`config.mk`:
```
export PLATFORM = ihp-sg13g2
export DESIGN_NAME = fetch_bus_arbiter
export DESIGN_NICKNAME = d
export VERILOG_FILES = /design/src/rtl/fetch_bus_arbiter.sv
export SDC_FILE = /design/constraint.sdc
export NUM_CORES = 1
export LEC_CHECK = 0
export BUFFER_PORTS_ARGS = -buffer_cell sg13g2_buf_2
export CAP_MARGIN = 10
export CELL_PAD_IN_SITES_DETAIL_PLACEMENT = 1
export CELL_PAD_IN_SITES_GLOBAL_PLACEMENT = 2
export CORE_AREA = 22 22 85 88
export DETAILED_ROUTE_END_ITERATION = 12
export DIE_AREA = 0 0 107 110
export GPL_TIMING_DRIVEN = 0
export PLACE_DENSITY_LB_ADDON = 0.1
export SKIP_LAST_GASP = 1
export SLEW_MARGIN = 10
export SYNTH_ARGS = -nofsm -noshare
export SYNTH_HDL_FRONTEND = slang
export SYNTH_SLANG_ARGS = --single-unit
```
`constraint.sdc`:
```
create_clock -name ClockIn -period 1.7 [get_ports ClockIn]
set_clock_uncertainty 0.1 [all_clocks]
set_input_delay 0.425 -clock ClockIn [delete_from_list [all_inputs] [get_ports ClockIn]]
set_output_delay 0.425 -clock ClockIn [all_outputs]
set_load 0.05 [all_outputs]
```
`src/rtl/fetch_bus_arbiter.sv`:
```
// Memory-bus arbiter for stage 0 fetch, load/store data and an external DMA master (Moore FSM).
// Optional DMA hold limit is enabled by defining DMA_HOLD_LIMIT_EN.
module fetch_bus_arbiter #(
    parameter int unsigned DMA_MAX_HOLD = 16
) (
    input  logic       ClockIn,
    input  logic       ResetIn_n,
    input  logic       DataReq,
    input  logic       DmaReq,
    output logic       DataGnt,
    output logic       DmaGnt,
    output logic       BusRequest,
    output logic       FetchSurpress,
    output logic [1:0] BusOwner
);

    typedef enum logic [2:0] {
        StFetch   = 3'd0,
        StData    = 3'd1,
        StTurnIn  = 3'd2,
        StDma     = 3'd3,
        StTurnOut = 3'd4
    } state_e;

    state_e state_q, state_d;
    logic   dma_allowed;
    logic   dma_release;

`ifdef DMA_HOLD_LIMIT_EN
    localparam logic [7:0] MaxHoldCnt = 8'(DMA_MAX_HOLD - 1);

    logic [7:0] hold_cnt_q, hold_cnt_d;
    logic       dma_block_q, dma_block_d;

    assign dma_allowed = ~dma_block_q;
    // Forced release happens on the DMA_MAX_HOLD-th consecutive DMA cycle.
    assign dma_release = ~DmaReq | (hold_cnt_q == MaxHoldCnt);

    always_comb begin
        hold_cnt_d  = hold_cnt_q;
        dma_block_d = dma_block_q;
        if (state_q == StTurnIn && state_d == StDma) begin
            hold_cnt_d = 8'd0;
        end else if (state_q == StDma) begin
            hold_cnt_d = hold_cnt_q + 8'd1;
        end
        if (state_q == StDma && DmaReq && hold_cnt_q == MaxHoldCnt) begin
            dma_block_d = 1'b1;
        end else if (state_q == StFetch || state_q == StData) begin
            dma_block_d = 1'b0;
        end
    end

    always_ff @(posedge ClockIn or negedge ResetIn_n) begin
        if (!ResetIn_n) begin
            hold_cnt_q  <= 8'd0;
            dma_block_q <= 1'b0;
        end else begin
            hold_cnt_q  <= hold_cnt_d;
            dma_block_q <= dma_block_d;
        end
    end
`else
    assign dma_allowed = 1'b1;
    assign dma_release = ~DmaReq;
`endif

    always_comb begin
        state_d = StFetch;
        unique case (state_q)
            StFetch: begin
                if (DataReq) begin
                    state_d = StData;
                end else if (DmaReq && dma_allowed) begin
                    state_d = StTurnIn;
                end else begin
                    state_d = StFetch;
                end
            end
            StData: begin
                if (DataReq) begin
                    state_d = StData;
                end else if (DmaReq && dma_allowed) begin
                    state_d = StTurnIn;
                end else begin
                    state_d = StFetch;
                end
            end
            StTurnIn:  state_d = DmaReq ? StDma : StFetch;
            StDma:     state_d = dma_release ? StTurnOut : StDma;
            StTurnOut: state_d = DataReq ? StData : StFetch;
            default:   state_d = StFetch;
        endcase
    end

    always_ff @(posedge ClockIn or negedge ResetIn_n) begin
        if (!ResetIn_n) begin
            state_q <= StFetch;
        end else begin
            state_q <= state_d;
        end
    end

    // Outputs depend on the state register only; unreachable codes decode to all-zero.
    always_comb begin
        DataGnt       = 1'b0;
        DmaGnt        = 1'b0;
        BusRequest    = 1'b0;
        FetchSurpress = 1'b0;
        BusOwner      = 2'd0;
        unique case (state_q)
            StFetch: ;
            StData: begin
                DataGnt       = 1'b1;
                FetchSurpress = 1'b1;
                BusOwner      = 2'd1;
            end
            StTurnIn: begin
                BusRequest    = 1'b1;
                FetchSurpress = 1'b1;
                BusOwner      = 2'd3;
            end
            StDma: begin
                DmaGnt        = 1'b1;
                BusRequest    = 1'b1;
                FetchSurpress = 1'b1;
                BusOwner      = 2'd2;
            end
            StTurnOut: begin
                FetchSurpress = 1'b1;
                BusOwner      = 2'd3;
            end
            default: ;
        endcase
    end

endmodule

```
; After elaboration in Yosys (flattened, before gate mapping)
; Index checks and enable logic that the tools add are counted.
[word_totals]
regBits = 3
input_bits = 4
[classes]
eq_ne = 4
muxes = 11
reduce_logical = 5
[op_table]
columns = cell, count
row1 = case mux 3 bit (4 select lines), 1
row2 = == test 3 x 2 -> 1 bit (second input constant), 2
row3 = two-way mux 2 bit, 3
row4 = case mux 2 bit (3 select lines), 1
row5 = OR reduction 2 bit, 3
row6 = two-way mux 1 bit, 5
row7 = OR reduction 4 bit, 1
row8 = == test 3 x 1 -> 1 bit (second input constant), 1
row9 = == test 3 bit (second input constant), 1
row10 = logical NOT 3 bit, 1
row11 = two-way mux 3 bit, 1

; Longest topological paths before layout
; Gate-level depths: netlist of the first run.
[depth]
depth_word = 3
ltp_mapped = 3
ltp_nobuf = 2

; Least setup slack after synthesis of the first run
; No wires, ideal clock.
[synth_path]
kind = register to output
from = register state_q[0]
to = output DataGnt
arrival_time_ps = 767
slack_ps = 408
stages_incl_launch_ff = 3
path_buffers = 0
cell_sequence = dfrbpq_1 > inv_1 > nor3_1
[synth_via]
elab_chain_cells = 2
[synth_rtl]
columns = item, line
row1 = start: declaration, 25  ; state_e state_q, state_d;
row2 = start signal: assignment, 98  ; state_q <= StFetch;
row3 = start signal: assignment, 100  ; state_q <= state_d;
row4 = == test 3 x 1 -> 1 bit, 111  ; unique case (state_q)
row5 = two-way mux 1 bit, 111
row6 = end: declaration, 10  ; output logic DataGnt,
; Every way passes these cells.

; Worst setup path in the final report of the first run
[layout_path]
from = register state_q[2]
to = output BusOwner[0]
[layout_via]
elab_chain_cells = 3
elab_cells_between_ends = 6
classes_between = 4 x eq/ne / 1 x mux / 1 x reduce/logical
[layout_rtl]
columns = item, line
row1 = == test 3 bit or == test 3 x 2 -> 1 bit (tied branches), 111
row2 = OR reduction 2 bit (no line), --
row3 = case mux 2 bit (3 select lines) *, 111
row4 = end: declaration, 14  ; output logic [1:0] BusOwner
; Mark *: on every way between the ends. The rest lies on a longest branch, timed or not.

==> flow_metrics.py, run 1 <==
metrics = {
    "floorplan": {
        "rows": 17,
        "dieArea_sq_um": 11800,
        "start_util_pct": 9.34,
        "taps": 0,
        "die_y_microns": 110,
        "die_w_microns": 107,
        "ios": 10,
        "core_sq_um": 4040,
    },
    "critical_path": {
        "cp-startpoint": "state_q[2]",
        "rr_endpoint": "state_q[0]",
        "crit_path_end_kind": "primary output",
        "regToRegSetupSlack_ps": 840,
        "critPathArrivalTime_ps": 910,
        "crit_path_start_kind": "register",
        "reg2reg_depth": 4,
        "endpoint": "BusOwner[0]",
        "cp_top_family": "buffers and inverters",
        "critPathMaxStageDelay_ps": 210,
        "crit_fanout": 8,
        "crit_cells": 5,
        "crit_type": "reg2out",
        "r2r-start": "state_q[2]",
        "crit_slowest_cell": "dfrbpq_1",
        "crit_chain": "buf_16 > buf_1 > nor2_1 > mux2_1 > buf_2",
        "path_buf_inv": 3,
        "required_ps": 1170,
    },
    "drt": {
        "wl_per_cell_microns": 26.5,
        "drtAntennaViolNets": 0,
        "wl_microns": 953,
        "remaining_drc_errors": 0,
        "via_per_inst": 4.89,
        "drt_iter0_markers": 5,
        "first_pass_iters": 2,
        "dr_total_vias": 176,
    },
    "global_route": {
        "track_usage_pct": 1.24,
        "grt_pass1_vias": 200,
        "grt_max_degree": 9,
        "antenna_found_initial": 0,
        "grt_pass1_wl_microns": 1390,
        "grt_overflow": 0,
    },
    "clock_network": {
        "cts_root_buf": "buf_2",
        "ctsResizeCount": 0,
        "cts_buffers": 3,
        "path_clk_slew_ps": 30,
        "cts_hold_buf": 0,
        "clock_path_buffers": 2,
        "post-cts-setup-buffers": 0,
        "cts.htree.levels": 1,
        "clk_latency_ps": 130,
        "cts_tree": "done",
        "cts_sinks": 3,
    },
    "placement": {
        "preCtsSetupSlack_ps": 397,
        "hpwl_microns": 804,
        "dp_cells": 32,
        "numPortBuffers": 9,
        "gp_congestion": 0.453,
    },
    "sta": {
        "maxSlewHeadroom_pct": 93.3,
        "setup_tns_ps": 0,
        "tightest_slew_ps": 168,
        "rsz0062_at_grt": "no",
        "setup_viol": 0,
        "period_share_pct": 84.6,
        "drv_fanout": 0,
        "drv_slew": 0,
        "hold_viol_final": 0,
        "post-route-min-period_ps": 1440,
        "fmax_ghz": 0.696,
        "setup_ws_ps": 262,
    },
    "finish": {
        "n_antenna_cell": 0,
        "drive_above_1_share_pct": 38.9,
        "largest-register": "state_q",
        "largest_reg_flops": 3,
        "final_nets": 41,
        "area_delta_synth_final_pct": 32.2,
        "final_cells": 36,
        "top_regs": "state_q: 3 flops",
    },
    "synthesis": {
        "syn_nets": 26,
        "ys_warn_count": 1,
        "synth.distinct_cells": 16,
        "syn_area_sq_um": 377,
        "syn_inst": 22,
        "ys_seq_area_share_pct": 38.9,
        "avgSynthCellArea_sq_um": 17.2,
        "ys_ff_latch": 3,
    },
    "min_path": {
        "hp-class": "reg2reg",
    },
    "status": {
        "status": "complete, no violations",
    },
    "power_and_ir_drop": {
        "leakage_uw": 0.218,
        "power.density_nw_per_um2": 465,
        "ir_worst_vdd_mv": 0.291,
    },
    "run": {
        "cap_viol_max_count": 0,
    },
}
-- where the power goes --
| group | total, uW | internal, uW | switching [uW] |
|---|---|---|---|
| Clock | 58.2 | 36.1 | 21.9 |
| Combinational | 67.5 | 25.5 | 42.0 |
| Sequential | 106 | 101 | 5.21 |
-- cells in the mapped netlist --
master / count / area, sq um
nor2b_1: 1 / 9.07
xor2_1: 1 / 14.5
and2_1: 3 / 27.2
o21ai_1: 1 / 9.07
nand3b_1: 1 / 12.7
mux2_1: 1 / 18.1
xnor2_1: 1 / 14.5
inv_1: 2 / 10.9
nand2b_1: 1 / 9.07
dfrbpq_1: 3 / 147
nor2_1: 2 / 14.5
a21o_1: 1 / 12.7
nor4_1: 1 / 10.9
nor3_1: 1 / 9.07
buf_16: 1 / 45.4
nor2b_2: 1 / 12.7
-- metrics by stage --
| step | utilization, % | area (sq um) | power, uW | hold WS, ps |
|---|---|---|---|---|
| 6_report | 12.3 | 499 | 232 | 271 |
| 5_1_grt | 12.3 | 499 | 246 | 293 |
| 4_1_cts | 12.3 | 499 | 236 | 281 |
| 3_5_place_dp | 11.5 | 466 | 177 | 272 |
| 3_3_place_gp | 11.4 | 459 | 176 | 269 |
| 2_1_floorplan | - | 377 | 155 | 212 |
-- area by class of cell --
cell class              count  area, sq um
clock buffers               3         27.2
multi-input cells          16          174
flip-flops and latches      3          147
repair buffers             10         88.9
clock inverters             1         5.44
fillers                   327         3540
plain buffers               1         45.4
inverters                   2         10.9
-- worst min path at each step --
| stage | from | end | slack (ps) | depth (start not counted) |
|---|---|---|---|---|
| after detailed placement | state_q[2] | state_q[2] | 270 | 2 |
| after CTS | state_q[2] | state_q[2] | 280 | 2 |
| after global placement | state_q[1] | state_q[0] | 270 | 2 |
| final | state_q[1] | state_q[0] | 270 | 2 |
| after floorplan | state_q[1] | state_q[0] | 210 | 2 |
| after global routing | state_q[2] | state_q[2] | 290 | 2 |
-- cells in the final DEF, fill, tap and decap left out --
cell type	n
nand3b_1	1
nor2_1	2
o21ai_1	1
mux2_1	1
buf_1	1
xnor2_1	1
buf_16	1
nor2b_1	1
nor2b_2	1
and2_1	3
dfrbpq_1	3
nor4_1	1
xor2_1	1
nand2b_1	1
buf_2	12
nor3_1	1
inv_1	3
a21o_1	1
-- per-layer routing --
metal | part of all wire, % | routed length, microns | track usage, %
Metal3 | 36 | 340 | 1.66
Metal5 | 0 | 0 | 0
Metal2 | 64 | 613 | 3.51
Metal4 | 0 | 0 | 0
-- worst min-delay path: cells and delay by family, from the launching register on --
family / cells / cell delay, ps
AOI/OAI and AO/OA: 1 / 40
DFF: 1 / 220
and+or+nand+nor: 1 / 70
-- cell families after synthesis --
logic type	share of synthesized area, %
AO/OA/AOI/OAI	5.77
XOR/XNOR	7.69
buffers and inverters	14.9
flip-flops	38.9
multiplexers	4.81
AND/OR/NAND/NOR	27.9
No activity file was read; power rests on OpenSTA's default activity.
==> inputs of run 2 (changes only) <==
ABC_AREA = 1   (was not set)
clock period = 1.42 ns   (was 1.7 ns; I/O delays follow)
==> flow_metrics.py, run 2 <==
metrics = {
    "status": {
        "status": "complete, no violations",
    },
    "synthesis": {
        "yosys.area_share.simple_pct": 40.1,
        "synth_area_leader_cell": "dfrbpq_1",
        "avgSynthCellArea_sq_um": 14.0,
        "synth.top_cell.area_share_pct": 45.8,
        "synth.distinct_cells": 12,
        "synth_common_cells": "dfrbpq_1 (3), nand2_2 (3), nand3_1 (3)",
        "ys_warn_count": 1,
        "synthMuxAreaShare_pct": 0,
        "synthTopCellsByArea": "dfrbpq_1 (46%), nand2_2 (10%), nand3_1 (8.5%)",
        "ys.flop_type": "dfrbpq_1",
        "ys_ff_latch": 3,
        "ys_seq_area_share_pct": 45.8,
        "synth_compound_area_share_pct": 2.82,
        "syn_nets": 27,
        "syn_area_sq_um": 321,
        "synth_xor_xnor_area_share_pct": 0,
        "syn_inst": 23,
        "synth_comb_area_leader": "simple AND/OR/NAND/NOR gates",
    },
    "finish": {
        "final_cells": 36,
        "drive_above_1_share_pct": 50.0,
        "final_nets": 41,
        "largest_reg_flops": 3,
        "n_antenna_cell": 0,
        "final_cell_mix": "buf_2 (12), nand2_2 (3), inv_1 (3), nand3_1 (3), dfrbpq_1 (3)",
        "fill_cells": 339,
        "largest-register": "state_q",
        "final_common_cell": "buf_2",
        "area_delta_synth_final_pct": 35.6,
        "top_regs": "state_q: 3 flops",
    },
    "global_route": {
        "track_usage_pct": 1.23,
        "grt_overflow": 0,
        "antenna_found_initial": 0,
        "grt_pass1_wl_microns": 1320,
        "grt_pass1_vias": 195,
        "grt_max_degree": 6,
    },
    "sta": {
        "maxSlewHeadroom_pct": 95.0,
        "rsz0062_at_grt": "no",
        "fmax_ghz": 0.834,
        "tightest_slew_ps": 126,
        "drv_fanout": 0,
        "post-route-min-period_ps": 1200,
        "setup_ws_ps": 220,
        "period_share_pct": 84.5,
        "hold_viol_final": 0,
        "setup_viol": 0,
        "setup_tns_ps": 0,
        "drv_slew": 0,
    },
    "clock_network": {
        "cts_root_buf": "buf_2",
        "post-cts-setup-buffers": 0,
        "cts.htree.levels": 1,
        "cts_tree": "done",
        "cts_buffers": 3,
        "ctsResizeCount": 0,
        "clk_latency_ps": 130,
        "clock_path_buffers": 2,
        "cts_sinks": 3,
        "path_clk_slew_ps": 30,
        "cts_hold_buf": 0,
    },
    "floorplan": {
        "die_y_microns": 110,
        "die_w_microns": 107,
        "start_util_pct": 7.95,
        "taps": 0,
        "core_sq_um": 4040,
        "ios": 10,
        "rows": 17,
        "dieArea_sq_um": 11800,
    },
    "critical_path": {
        "crit_path_start_kind": "register",
        "crit_path_end_kind": "primary output",
        "required_ps": 960,
        "crit_fanout": 4,
        "crit_type": "reg2out",
        "crit_slowest_cell": "dfrbpq_1",
        "crit_chain": "inv_4 > nand3b_1 > nand3_1 > buf_2",
        "critPathMaxStageDelay_ps": 220,
        "critPathArrivalTime_ps": 740,
    },
    "power_and_ir_drop": {
        "comb_power_share_pct": 26.6,
        "swShare_pct": 30.9,
        "seqPwrFrac_pct": 47.0,
        "p_clk_share_pct": 26.3,
        "leakage_uw": 0.219,
        "ir_worst_vdd_mv": 0.533,
        "switchingPower_uw": 82.6,
        "intPower_uw": 185,
        "power.density_nw_per_um2": 614,
    },
    "drt": {
        "remaining_drc_errors": 0,
        "wl_per_cell_microns": 25.7,
        "wl_microns": 925,
        "dr_total_vias": 179,
        "drt_iter0_markers": 7,
        "drtAntennaViolNets": 0,
        "via_per_inst": 4.97,
        "first_pass_iters": 3,
    },
    "run": {
        "cap_viol_max_count": 0,
    },
    "placement": {
        "hpwl_microns": 770,
        "gp_congestion": 0.474,
        "dp_cells": 32,
        "preCtsSetupSlack_ps": 355,
        "numPortBuffers": 9,
    },
    "min_path": {
        "hp-class": "reg2reg",
    },
}
-- run 2: cell types whose count changed after synthesis, moves of 2 or more --
cell,previous run,this run
and2_1,3,0
inv_2,0,2
nand2_1,0,2
nand2_2,0,3
nand3_1,0,3
-- run 2: cell families after synthesis --
| family | Yosys count |
|---|---|
| and+or+nand+nor | 14 |
| AOI/OAI and AO/OA | 1 |
| DFF | 3 |
| buffers and inverters | 5 |
-- run 2: metrics by stage --
step | hold WS (ps) | util [%] | cell area, sq um | power [uW]
floorplan | 185 | - | 321 | 175
global placement | 227 | 9.97 | 403 | 201
detailed placement | 230 | 9.97 | 403 | 200
CTS | 238 | 10.8 | 435 | 272
global route | 250 | 10.8 | 435 | 283
finish | 231 | 10.8 | 435 | 268
-- run 2: final timing paths --
check | from | end | slack, ps | cells after the start
setup / recovery | state_q[2] | BusOwner[0] | 220 | 4
hold / removal | state_q[2] | state_q[1] | 230 | 1
setup reg to reg | state_q[1] | state_q[2] | 720 | 2
hold reg to reg | state_q[2] | state_q[1] | 230 | 1
max in group asynchronous | ResetIn_n | state_q[1] | 900 | 1
min in group asynchronous | ResetIn_n | state_q[2] | 300 | 1
-- run 2: layer usage --
layer   global-route usage, %  routed length, microns  vias to the layer above  share of wire, %
Metal2                   3.68                     585                       80                63
Metal1                      -                       -                       99                 -
Metal4                      0                       0                        0                 0
Metal5                      0                       0                        -                 0
Metal3                   1.50                     340                        0                37
-- run 2: power groups by stage --
| stage | Sequential [uW] | Combinational [uW] | Clock (uW) |
|---|---|---|---|
| 6_report | 126 | 71.2 | 70.5 |
| 4_1_cts | 126 | 73.6 | 71.8 |
| 3_3_place_gp | 127 | 73.8 | 0 |
| 3_5_place_dp | 127 | 73.3 | 0 |
| 5_1_grt | 127 | 77.0 | 79.3 |
| 2_1_floorplan | 125 | 50.0 | 0 |
-- run 2: layout make-up --
class	count	area, sq um	area share [%]
Clock buffer	3	27.2	6.25
Clock inverter	1	5.44	1.25
Inverter	5	36.3	8.33
Multi-Input combinational cell	15	138	31.7
Sequential cell	3	147	33.7
Timing Repair Buffer	9	81.6	18.7
-- run 2: worst max-delay path: cells and delay by family, from the launching register on --
kind                   cells  cell delay [ps]
buffers and inverters      2              200
flip-flops                 1              220
AND/OR/NAND/NOR            2              190
